**src/rtl/mem_bus_arbiter.sv**
```systemverilog
// Two-master (CPU / video refresh) memory bus arbiter with address-decoded chip selects and per-region wait states.
// Latency: grant on the first edge with a request pending; ack (WS+1) cycles after the grant edge; one IDLE cycle between accesses.
// Backpressure: a request is held until its ack; requests arriving mid-access wait; ties are resolved round-robin.
module mem_bus_arbiter #(
  parameter int WS_ROM = 2,
  parameter int WS_RAM = 1,
  parameter int WS_VR  = 0
) (
  input  logic        clk,
  input  logic        rst_n,
  input  logic        cpu_req,
  input  logic [19:0] cpu_addr,
  input  logic        cpu_we,
  output logic        cpu_ack,
  input  logic        vid_req,
  input  logic [19:0] vid_addr,
  output logic        vid_ack,
  output logic [19:0] bus_addr,
  output logic        bus_we,
  output logic        cs_rom,
  output logic [3:0]  cs_ram,
  output logic        cs_vr,
  output logic        busy
);

  localparam int MAX_AB  = (WS_ROM > WS_RAM) ? WS_ROM : WS_RAM;
  localparam int MAX_WS  = (MAX_AB > WS_VR) ? MAX_AB : WS_VR;
  localparam int WCNT_W  = (MAX_WS > 0) ? $clog2(MAX_WS + 1) : 1;

  localparam logic [WCNT_W-1:0] WS_ROM_C = WS_ROM[WCNT_W-1:0];
  localparam logic [WCNT_W-1:0] WS_RAM_C = WS_RAM[WCNT_W-1:0];
  localparam logic [WCNT_W-1:0] WS_VR_C  = WS_VR[WCNT_W-1:0];

  typedef enum logic {IDLE, ACCESS} state_t;

  // sel bit order: {vr, ram[3:0], rom}
  function automatic logic [5:0] decode(input logic [19:0] a);
    logic [5:0] s;
    s = 6'b000000;
    if (a < 20'h04000)        s[0] = 1'b1;
    else if (a[19:18] == 2'd0) s[1] = 1'b1;
    else if (a[19:18] == 2'd1) s[2] = 1'b1;
    else if (a[19:18] == 2'd2) s[3] = 1'b1;
    else if (a < 20'hF0000)   s[4] = 1'b1;
    else                      s[5] = 1'b1;
    return s;
  endfunction

  function automatic logic [WCNT_W-1:0] ws_of(input logic [5:0] s);
    logic [WCNT_W-1:0] w;
    w = WS_RAM_C;
    if (s[0]) w = WS_ROM_C;
    if (s[5]) w = WS_VR_C;
    return w;
  endfunction

  state_t            state, state_nxt;
  logic [WCNT_W-1:0] wcnt, wcnt_nxt;
  logic              lg, lg_nxt;
  logic [19:0]       addr_nxt;
  logic              we_nxt;
  logic [5:0]        sel, sel_nxt;
  logic              busy_nxt;
  logic              win_vid;

  // lg == 1 means video went last, so the CPU takes a tie.
  assign win_vid = (cpu_req && vid_req) ? ~lg : vid_req;

  always_comb begin
    state_nxt = state;
    wcnt_nxt  = wcnt;
    lg_nxt    = lg;
    addr_nxt  = bus_addr;
    we_nxt    = bus_we;
    sel_nxt   = sel;
    busy_nxt  = busy;
    case (state)
      IDLE: begin
        if (cpu_req || vid_req) begin
          state_nxt = ACCESS;
          lg_nxt    = win_vid;
          addr_nxt  = win_vid ? vid_addr : cpu_addr;
          we_nxt    = win_vid ? 1'b0 : cpu_we;
          sel_nxt   = decode(addr_nxt);
          wcnt_nxt  = ws_of(sel_nxt);
          busy_nxt  = 1'b1;
        end
      end
      ACCESS: begin
        if (wcnt != '0) begin
          wcnt_nxt = wcnt - WCNT_W'(1);
        end else begin
          state_nxt = IDLE;
          sel_nxt   = 6'b000000;
          busy_nxt  = 1'b0;
        end
      end
      default: begin
        state_nxt = IDLE;
        sel_nxt   = 6'b000000;
        busy_nxt  = 1'b0;
        wcnt_nxt  = '0;
      end
    endcase
  end

  always_ff @(posedge clk or negedge rst_n) begin
    if (!rst_n) begin
      state    <= IDLE;
      wcnt     <= '0;
      lg       <= 1'b1;
      bus_addr <= 20'h00000;
      bus_we   <= 1'b0;
      sel      <= 6'b000000;
      busy     <= 1'b0;
    end else begin
      state    <= state_nxt;
      wcnt     <= wcnt_nxt;
      lg       <= lg_nxt;
      bus_addr <= addr_nxt;
      bus_we   <= we_nxt;
      sel      <= sel_nxt;
      busy     <= busy_nxt;
    end
  end

  // lg holds the current grantee for the whole access.
  assign cpu_ack = (state == ACCESS) && (wcnt == '0) && !lg;
  assign vid_ack = (state == ACCESS) && (wcnt == '0) && lg;

  assign cs_rom = sel[0];
  assign cs_ram = sel[4:1];
  assign cs_vr  = sel[5];

endmodule

```
**config.mk**
```make
export PLATFORM = asap7
export DESIGN_NAME = mem_bus_arbiter
export DESIGN_NICKNAME = d
export VERILOG_FILES = /design/src/rtl/mem_bus_arbiter.sv
export SDC_FILE = /design/constraint.sdc
export NUM_CORES = 1
export LEC_CHECK = 0
export ABC_AREA = 1
export BUFFER_PORTS_ARGS = -buffer_cell BUFx2_ASAP7_75t_R
export CAP_MARGIN = 20
export CORE_ASPECT_RATIO = 0.75
export CORE_UTILIZATION = 45
export CORNER = TC
export DETAILED_ROUTE_END_ITERATION = 8
export HOLD_SLACK_MARGIN = 3.0
export PLACE_DENSITY = 0.7
export SKIP_LAST_GASP = 1
export SLEW_MARGIN = 40
export SYNTH_ARGS = -nofsm -noshare
export SYNTH_HDL_FRONTEND = slang
export SYNTH_SLANG_ARGS = --single-unit
```
**constraint.sdc**
```tcl
# times in ps, capacitances in fF
create_clock -name clk -period 700 [get_ports clk]
set_input_delay 0 -clock clk [delete_from_list [all_inputs] [get_ports clk]]
set_output_delay 0 -clock clk [all_outputs]
set_load 1 [all_outputs]
```
==> flow_summary.ini, run 1 <==
[sta]
hold_viol = 0
period_minus_slack_ps = 307
tightest_slew_ps = 136
skew_ps = 3.00
maxSlewHeadroom_pct = 57.6
grt_setup_unrepaired = no
fin_crit_sh_pct = 43.8
fmax_mhz = 3260
finalSetupTns_ps = 0
setup_viol = 0
slew_violations = 0

[yosys]
ys_seq_elements = 32
seq_area_frac_synth_pct = 47.0
yosysWarningCount = 1
synth_cell_types = 24
syn_area_per_cell_um2 = 0.139
synthCells = 186
netlist_area_um2 = 25.8

[worst_setup_path]
worstPathBufferInverterCount = 3
cp-endpoint = bus_addr[0]
ff2ff_path_depth = 7
path_depth = 7
path_cells = INVx2, AO21x2, INVx4, OA21x2, OA21x2, BUFx2, AO21x1
crit_start = state
critPathKind = register to register
reg2reg_from = state
cp_common_cell = OA21x2
slowest_delay_ps = 65
worstPathRequired_ps = 734
cp_max_fo = 27
r2r-end = bus_addr[0]
crit_family = compound AO/OA/AOI/OAI gates
critPathCaptureType = register
worstPathArrival_ps = 341
start_kind = register
r2r_slack_ps = 393
crit_slowest_cell = AO21x2

[routing]
drt_wl_total_um = 608
wl_m2_um = 230
wl_per_cell_um = 1.48
drc = 0
top_layer = M5
dr.pass1.iters = 3
vias = 2356
ant_nets = 0
dr_wl_m4_um = 82
drt_iter0_drc = 40
wl_m3_um = 265
vias_per_cell = 5.72

[clock_tree]
cts_tree = done
clock-root-buffer = BUFx2
clk_path_buf_depth = 2
clock_latency_ps = 51
ctsHtreeMaxLevel = 2
cts.sinks = 32
cts_made_buffers = 5
clk_pin_slew_worst_paths_ps = 31

[die]
std_cell_rows = 24
start_util_pct = 45.9
num_io_pins = 75
die_h_um = 8.56
die_width_um = 10.7
die_area_um2 = 92.0
core_um2 = 56.3

[grt]
grt_max_degree = 32
grt_pass1_vias = 2343
track_usage_pct = 8.49
overflow = 0
grt_pass1_wl_um = 1010

[flow_run]
cap_violations = 0

[hold_path]
worstHoldStart = vid_addr[14]
hold_path_class = input port to register

[cells_and_area]
finalCoreUtilization_pct = 70.3
diodes = 0
layout_common_cells = BUFx2, INVx1, DFFASRHQNx1, TIEHIx1, OA21x2
final_nets = 408
final_layout_size_suffix_gt1_share_pct = 58.8
area_growth_pct = 53.3
layout_commonest_cell = BUFx2

[placement]
dp_hpwl_um = 432
gp_congestion = 0.523
port_buffers = 74

[power]
vdd_drop_max_v = 0.00150
p_leak_nw = 28.6
total_power_uw = 289
power_density_mw_per_mm2 = 7300

[run_status]
outcome = finished clean
where the power goes:
group	internal [mW]	switching (mW)
Clock	0.0152	0.0192
Combinational	0.0841	0.0771
Sequential	0.0850	0.00842
Total	0.184	0.105
worst reg2reg max path: cells and delay by family, from the launching register on:
kind | cells | stage delay, ps
flip-flops | 1 | 63
AO/OA/AOI/OAI | 4 | 137
buffers and inverters | 3 | 90
final cells by class:
cell class	count	area, um^2
multi-input cells	107	11.1
repair buffers	148	11.1
inverters	37	1.72
fillers	350	16.7
clock inverters	1	0.0729
well taps	48	1.40
clock buffers	7	0.642
tie cells	32	1.40
flip-flops and latches	32	12.1
cell families after synthesis:
logic type / count (synthesis) / synth area share [%]
compound gates: 66 / 25.8
flops: 32 / 47.0
buf+inv: 46 / 9.93
simple gates: 41 / 17.2
other cells: 1 / 0.169
per-layer routing:
layer	global-route usage (%)	vias up
M4	3.87	41
M1	-	911
M5	3.16	0
M3	15.7	159
M6	0	0
M7	0	-
M2	19.2	1245
synth_stat cells, drive strengths merged:
master     number  share of area [%]
AO32            3                1.4
NAND2          20                8.8
OAI22           1               0.56
AND2           10                3.4
AOI21           3                1.4
AO22            1               0.56
OAI21           4                1.8
DFFASRHQN      32                 47
INV            37                6.7
OA21           29                 11
NOR2            6                2.5
OR3             3                1.0
AND3            1               0.34
BUF             9                3.3
NAND3           1                1.1
AO21           24                8.1
AOI22           1               0.56
TIEHI           1               0.17
registers in the layout, summed over array words and instances, names as in the netlist:
register and cells:
sel 6, wcnt 2, bus_addr 20, lg 1, bus_we 1, busy 1, state 1
timing repair:
action                                 4_1_cts  5_1_grt
hold buffers                                69        0
endpoints found under the hold margin       60        0
setup buffers                                0        0
gates resized for setup                      0        0
metrics by stage:
step / cell area [um^2] / cells / hold WS (ps) / setup WS [ps]
6_report: 39.6 / 412 / 4.98 / 393
5_1_grt: 39.6 / 412 / 3.90 / 385
4_1_cts: 39.6 / 412 / 4.31 / 398
3_5_place_dp: 33.9 / 335 / 28.7 / 418
3_3_place_gp: 33.1 / 330 / 28.9 / 358
2_1_floorplan: 27.2 / 217 / -26.7 / 451
worst min path at each step:
stage | depth (start not counted) | slack (ps) | end
5_1_grt | 5 | 4 | bus_addr[14]
3_5_place_dp | 1 | 29 | bus_addr[1]
6_report | 5 | 5 | bus_addr[14]
3_3_place_gp | 1 | 29 | bus_addr[13]
4_1_cts | 5 | 4 | bus_addr[14]
2_1_floorplan | 0 | -27 | lg
Note: power is estimated with default switching activity, not from simulation.
==> run 2, diff against run 1 <==
--- a/config.mk
+++ b/config.mk
@@ -5,7 +5,7 @@
 export SDC_FILE = /design/constraint.sdc
 export NUM_CORES = 1
 export LEC_CHECK = 0
-export ABC_AREA = 1
+export ABC_AREA = 0
 export BUFFER_PORTS_ARGS = -buffer_cell BUFx2_ASAP7_75t_R
 export CAP_MARGIN = 20
 export CORE_ASPECT_RATIO = 0.75
@@ -13,7 +13,7 @@
 export CORNER = TC
 export DETAILED_ROUTE_END_ITERATION = 8
 export HOLD_SLACK_MARGIN = 3.0
-export PLACE_DENSITY = 0.7
+export PLACE_DENSITY = 0.73
 export SKIP_LAST_GASP = 1
 export SLEW_MARGIN = 40
 export SYNTH_ARGS = -nofsm -noshare
==> constraint.sdc (replaced) <==
# times in ps, capacitances in fF
create_clock -name clk -period 261 [get_ports clk]
set_input_delay 0 -clock clk [delete_from_list [all_inputs] [get_ports clk]]
set_output_delay 0 -clock clk [all_outputs]
set_load 1 [all_outputs]
==> run 2 against run 1 <==
  * Flip-flop and latch count unchanged
  * Critical path depth down 2
  * Count of clock-buffer cells in the layout unchanged
  * Synthesized cell count up 8.1%
  * Critical endpoint is now sel[5]
==> flow_summary.ini, run 2 <==
[run_status]
outcome = finished clean

[clock_tree]
ctsHtreeMaxLevel = 2
clk_path_buf_depth = 2
clk_pin_slew_worst_paths_ps = 30
clock-root-buffer = BUFx2
cts.sinks = 32
cts_tree = done
clock_latency_ps = 51
cts_made_buffers = 5
cts_setup_buffers = 0

[placement]
port_buffers = 74
gp_congestion = 0.535
dpl_cell_area_um2 = 34.6
dp_hpwl_um = 470
placed_cells = 351

[power]
vdd_drop_max_v = 0.00561
total_power_uw = 743
p_leak_nw = 27.1
power_density_mw_per_mm2 = 19800

[routing]
drt_wl_total_um = 633
drt_iter0_drc = 22
ant_nets = 0
vias_per_cell = 5.94
dr_wl_m4_um = 62
wl_m2_um = 246
vias = 2309
wl_per_cell_um = 1.63
drc = 0
dr.pass1.iters = 3
wl_m3_um = 275

[cells_and_area]
largest_reg_flops = 20
final_area_um2 = 37.6
final_layout_size_suffix_gt1_share_pct = 53.7
area_growth_pct = 41.7
diodes = 0
final_cells = 389
largest_registers = bus_addr (20), sel (6), wcnt (2)
layout_common_cells = BUFx2, AND2x2, DFFASRHQNx1, TIEHIx1, INVx1
layout_commonest_cell = BUFx2
final_nets = 386
nFillCells = 318
top_register = bus_addr

[worst_setup_path]
cp_max_fo = 11
worstPathRequired_ps = 292
r2r_slack_ps = 4
critPathKind = register to register
critPathCaptureType = register
cp_common_cell = OAI22x1
start_kind = register
slowest_delay_ps = 79
crit_family = compound AO/OA/AOI/OAI gates
crit_slowest_cell = DFFASRHQNx1
worstPathBufferInverterCount = 1
path_cells = OAI21x1, AND3x1, OAI22x1, BUFx2, OAI22x1
worstPathArrival_ps = 288

[yosys]
yosys-top-cells-area = DFFASRHQNx1, AND2x2, OA21x2, OR3x1, INVx1
synthCells = 201
yosys_most_used_dff = DFFASRHQNx1
ys_seq_elements = 32
seq_area_frac_synth_pct = 45.7
yosysWarningCount = 1
synth-compound-area-share_pct = 18.3
netlist_area_um2 = 26.5
synth-xor-area-share_pct = 0
syn_area_per_cell_um2 = 0.132
yosysMostFrequentCell = AND2x2
synthAdderAreaFrac_pct = 0
synth_top_cell_by_area = DFFASRHQNx1
yosys-top-cells-count = AND2x2, DFFASRHQNx1, INVx1
synth_cell_types = 22
synth_top_area_share_pct = 45.7
synthSimpleGateAreaFrac_pct = 27.0
synth_async_sr_flop_share_pct = 100
synth_comb_area_leader = simple AND/OR/NAND/NOR gates

[sta]
fmax_mhz = 3890
grt_setup_unrepaired = yes
slew_violations = 0
tightest_slew_ps = 146
maxSlewHeadroom_pct = 54.4
setup_viol = 0
whs_ps = 5.77
hold_viol = 0
period_minus_slack_ps = 257
skew_ps = 4.93
fin_crit_sh_pct = 98.6

[die]
die_h_um = 8.65
core_um2 = 57.0
die_area_um2 = 94.0
die_width_um = 10.9
num_io_pins = 75
std_cell_rows = 24
start_util_pct = 46.5

[grt]
grt_pass1_wl_um = 1010
track_usage_pct = 8.32
grt_max_degree = 32
overflow = 0
grt_pass1_vias = 2269

[flow_run]
cap_violations = 0

[hold_path]
hold_path_class = input port to register
-- run 2: cell types whose count changed after synthesis, sizes merged, moves of 5 or more --
| cell | before | now |
|---|---|---|
| OR3 | 3 | 18 |
| AND3 | 1 | 7 |
| AO21 | 24 | 6 |
| NAND2 | 20 | 7 |
| OA21 | 29 | 19 |
| AND2 | 10 | 37 |
| OR4 | 0 | 5 |
-- run 2: final timing paths --
path | start | depth (start not counted) | end
setup / recovery | lg | 5 | sel[5]
hold / removal | vid_req | 4 | lg
setup reg to reg | lg | 5 | sel[5]
hold reg to reg | sel[0] | 1 | sel[0]
max in group asynchronous | rst_n | 6 | bus_addr[0]
min in group asynchronous | rst_n | 6 | lg
-- run 2: cell type report --
| cell class | instances | area, um^2 | share of cell area [%] |
|---|---|---|---|
| tie cells | 32 | 1.40 | 3.73 |
| flip-flops and latches | 32 | 12.1 | 32.3 |
| multi-input cells | 125 | 12.0 | 32.0 |
| repair buffers | 112 | 8.44 | 22.5 |
| well taps | 48 | 1.40 | 3.73 |
| inverters | 33 | 1.47 | 3.92 |
| clock buffers | 7 | 0.714 | 1.90 |
-- run 2: where the power goes --
| group | internal [mW] | total [mW] | switching, mW |
|---|---|---|---|
| registers | 0.233 | 0.264 | 0.0311 |
| clock network | 0.0450 | 0.0911 | 0.0461 |
| logic | 0.206 | 0.388 | 0.182 |
-- run 2: tightest hold or removal path, cell delays in order --
cell and delay [ps]:
BUFx2 15, BUFx2 23, AND3x1 18, AO21x1 18
-- run 2: cell families after synthesis --
kind of cell | Yosys count
buffers and inverters | 43
AO/OA/AOI/OAI | 44
AND/OR/NAND/NOR | 81
other | 1
flip-flops | 32
-- run 2: timing repair --
item | 4_1_cts | 5_1_grt
setup endpoints to repair | 0 | 3
hold buffers | 30 | 1
hold endpoints to repair | 46 | 1
gates resized for setup | 0 | 1
-- run 2: metrics by stage --
stage	setup TNS (ps)	setup slack, ps	utilization [%]
floorplan	0	15.7	-
detailed placement	0	19.4	60.6
global placement	0	21.9	60.6
finish	0	3.70	65.9
global route	-0.532	-0.532	65.9
CTS	0	5.51	65.7
-- run 2: per-layer routing --
| metal | track usage [%] | share of wire, % |
|---|---|---|
| M3 | 14.9 | 43 |
| M7 | 0 | 0 |
| M4 | 2.82 | 9.8 |
| M2 | 18.7 | 39 |
| M6 | 0 | 0 |
| M5 | 4.68 | 7.7 |
==> run 3, diff against run 2 <==
--- a/config.mk
+++ b/config.mk
@@ -11,9 +11,11 @@
 export CORE_ASPECT_RATIO = 0.75
 export CORE_UTILIZATION = 45
 export CORNER = TC
+export CTS_BUF_LIST = BUFx16f_ASAP7_75t_R
 export DETAILED_ROUTE_END_ITERATION = 8
 export HOLD_SLACK_MARGIN = 3.0
 export PLACE_DENSITY = 0.73
+export SETUP_SLACK_MARGIN = 15.0
 export SKIP_LAST_GASP = 1
 export SLEW_MARGIN = 40
 export SYNTH_ARGS = -nofsm -noshare
==> run 3 against run 2 <==
  * Flip-flop and latch count unchanged
  * Count of clock-buffer cells in the layout down 2
  * Wire length decreased by 3.2%
  * Clock power grew 110%
  * Fmax rose by 6.2%
  * Sequential power about the same
  * Die area is the same
  * Via count is 3.2% lower
  * Global-route usage decreased by 0.32 points
  * Clock skew fell by 3.3 ps
  * Critical endpoint is now bus_addr[4]
==> flow_summary.ini, run 3 (synthesized netlist as in run 2, its figures left out) <==
[worst_setup_path]
slowest_delay_ps = 70
worstPathRequired_ps = 282
path_cells = OA21x2, BUFx4f, AND2x2, OR3x1, OA21x2
critPathCaptureType = register
cp_common_cell = OA21x2
start_kind = register
cp_max_fo = 20
crit_slowest_cell = DFFASRHQNx1
critPathKind = register to register
worstPathArrival_ps = 263

[sta]
fin_crit_sh_pct = 92.9
finalSetupTns_ps = 0
skew_ps = 1.64
period_minus_slack_ps = 242
tightest_slew_ps = 137
setup_viol = 0
slew_violations = 0
grt_setup_unrepaired = no
hold_viol = 0
fmax_mhz = 4130
maxSlewHeadroom_pct = 57.3

[clock_tree]
ctsHtreeMaxLevel = 2
cts_made_buffers = 5
clk_path_buf_depth = 2
cts_tree = done
clock_latency_ps = 39
clock-root-buffer = BUFx16f
clk_pin_slew_worst_paths_ps = 10
cts.sinks = 32

[cells_and_area]
top_register = bus_addr
nFillCells = 321
diodes = 0
largest_registers = bus_addr (20), sel (6), wcnt (2)
layout_commonest_cell = BUFx2
final_layout_size_suffix_gt1_share_pct = 50.2
area_growth_pct = 39.5
largest_reg_flops = 20
final_nets = 364
layout_common_cells = BUFx2, AND2x2, INVx1, DFFASRHQNx1, TIEHIx1
finalCoreUtilization_pct = 64.9

[grt]
grt_pass1_wl_um = 969
gr-usage-m4_pct = 2.82
grt_max_degree = 32
track_usage_pct = 7.99
overflow = 0
grt_use_m2_pct = 18.1
grt_pass1_vias = 2192
m3_usage_pct = 14.1
top_usage_layer = M2

[routing]
vias_per_cell = 6.09
wl_per_cell_um = 1.67
ant_nets = 0
vias = 2234
drt_iter0_drc = 6
dr.pass1.iters = 4
drc = 0
drt_wl_total_um = 613

[flow_run]
cap_violations = 0

[die]
die_width_um = 10.9
die_h_um = 8.65
core_um2 = 57.0
die_area_um2 = 94.0
std_cell_rows = 24
num_io_pins = 75
start_util_pct = 46.5

[hold_path]
hold_path_class = input port to register

[power]
vdd_drop_max_v = 0.00552
power_density_mw_per_mm2 = 22600
p_leak_nw = 27.3

[placement]
dp_hpwl_um = 470
port_buffers = 74
gp_congestion = 0.535

[run_status]
outcome = finished clean
==> run 3: final timing paths <==
| check | from | end | slack, ps | depth (start not counted) |
|---|---|---|---|---|
| worst max register to register | lg | bus_addr[4] | 19 | 5 |
| worst max-delay path | lg | bus_addr[4] | 19 | 5 |
| worst min-delay path | cpu_addr[15] | bus_addr[15] | 7 | 4 |
| min in group asynchronous | rst_n | bus_addr[14] | 17 | 3 |
| max in group asynchronous | rst_n | state | 171 | 4 |
| worst min register to register | sel[0] | sel[0] | 57 | 1 |
==> run 3: per-stage QoR <==
step | instances | instance area, um^2 | setup slack [ps] | hold WS [ps] | power [mW]
final | 367 | 37.0 | 18.6 | 6.66 | 0.838
after CTS | 366 | 36.9 | 17.2 | 5.25 | 0.842
after global placement | 351 | 34.6 | 21.9 | 30.4 | 0.640
after floorplan | 232 | 27.9 | 15.7 | -26.7 | 0.526
after global routing | 367 | 37.0 | 15.0 | 6.97 | 0.866
after detailed placement | 351 | 34.6 | 19.4 | 29.9 | 0.644
==> run 3: timing repair <==
| item | 4_1_cts | 5_1_grt |
|---|---|---|
| resized for setup | 0 | 1 |
| hold buffers | 8 | 0 |
| setup endpoints to repair | 0 | 16 |
| endpoints found under the hold margin | 36 | 0 |
| setup buffers | 0 | 1 |
==> run 3: metal layers <==
layer | wire, um | vias to the layer above
M5 | 47 | 0
M2 | 239 | 1174
M1 | - | 853
M6 | 0 | 0
M4 | 56 | 52
M7 | 0 | -
M3 | 269 | 155
==> run 3: area by class of cell <==
| type | count | area (um^2) | share of cell area, % |
|---|---|---|---|
| Clock inverter | 2 | 0.117 | 0.315 |
| Multi-Input combinational cell | 125 | 12.0 | 32.5 |
| Clock buffer | 5 | 1.60 | 4.33 |
| Tie cell | 32 | 1.40 | 3.78 |
| Timing Repair Buffer | 90 | 6.88 | 18.6 |
| Inverter | 33 | 1.46 | 3.94 |
| Sequential cell | 32 | 12.1 | 32.8 |
| Tap cell | 48 | 1.40 | 3.78 |
==> run 3: where the power goes <==
part / switching [mW] / internal, mW / total [mW]
Clock: 0.0607 / 0.134 / 0.194
Sequential: 0.0304 / 0.236 / 0.266
Combinational: 0.179 / 0.198 / 0.377
Total: 0.270 / 0.568 / 0.838
==> run 3: critical path, delay by kind of cell (launching register included) <==
kind	cells	cell delay, ps
flops	1	70
simple gates	2	43
buf+inv	1	38
compound gates	2	67
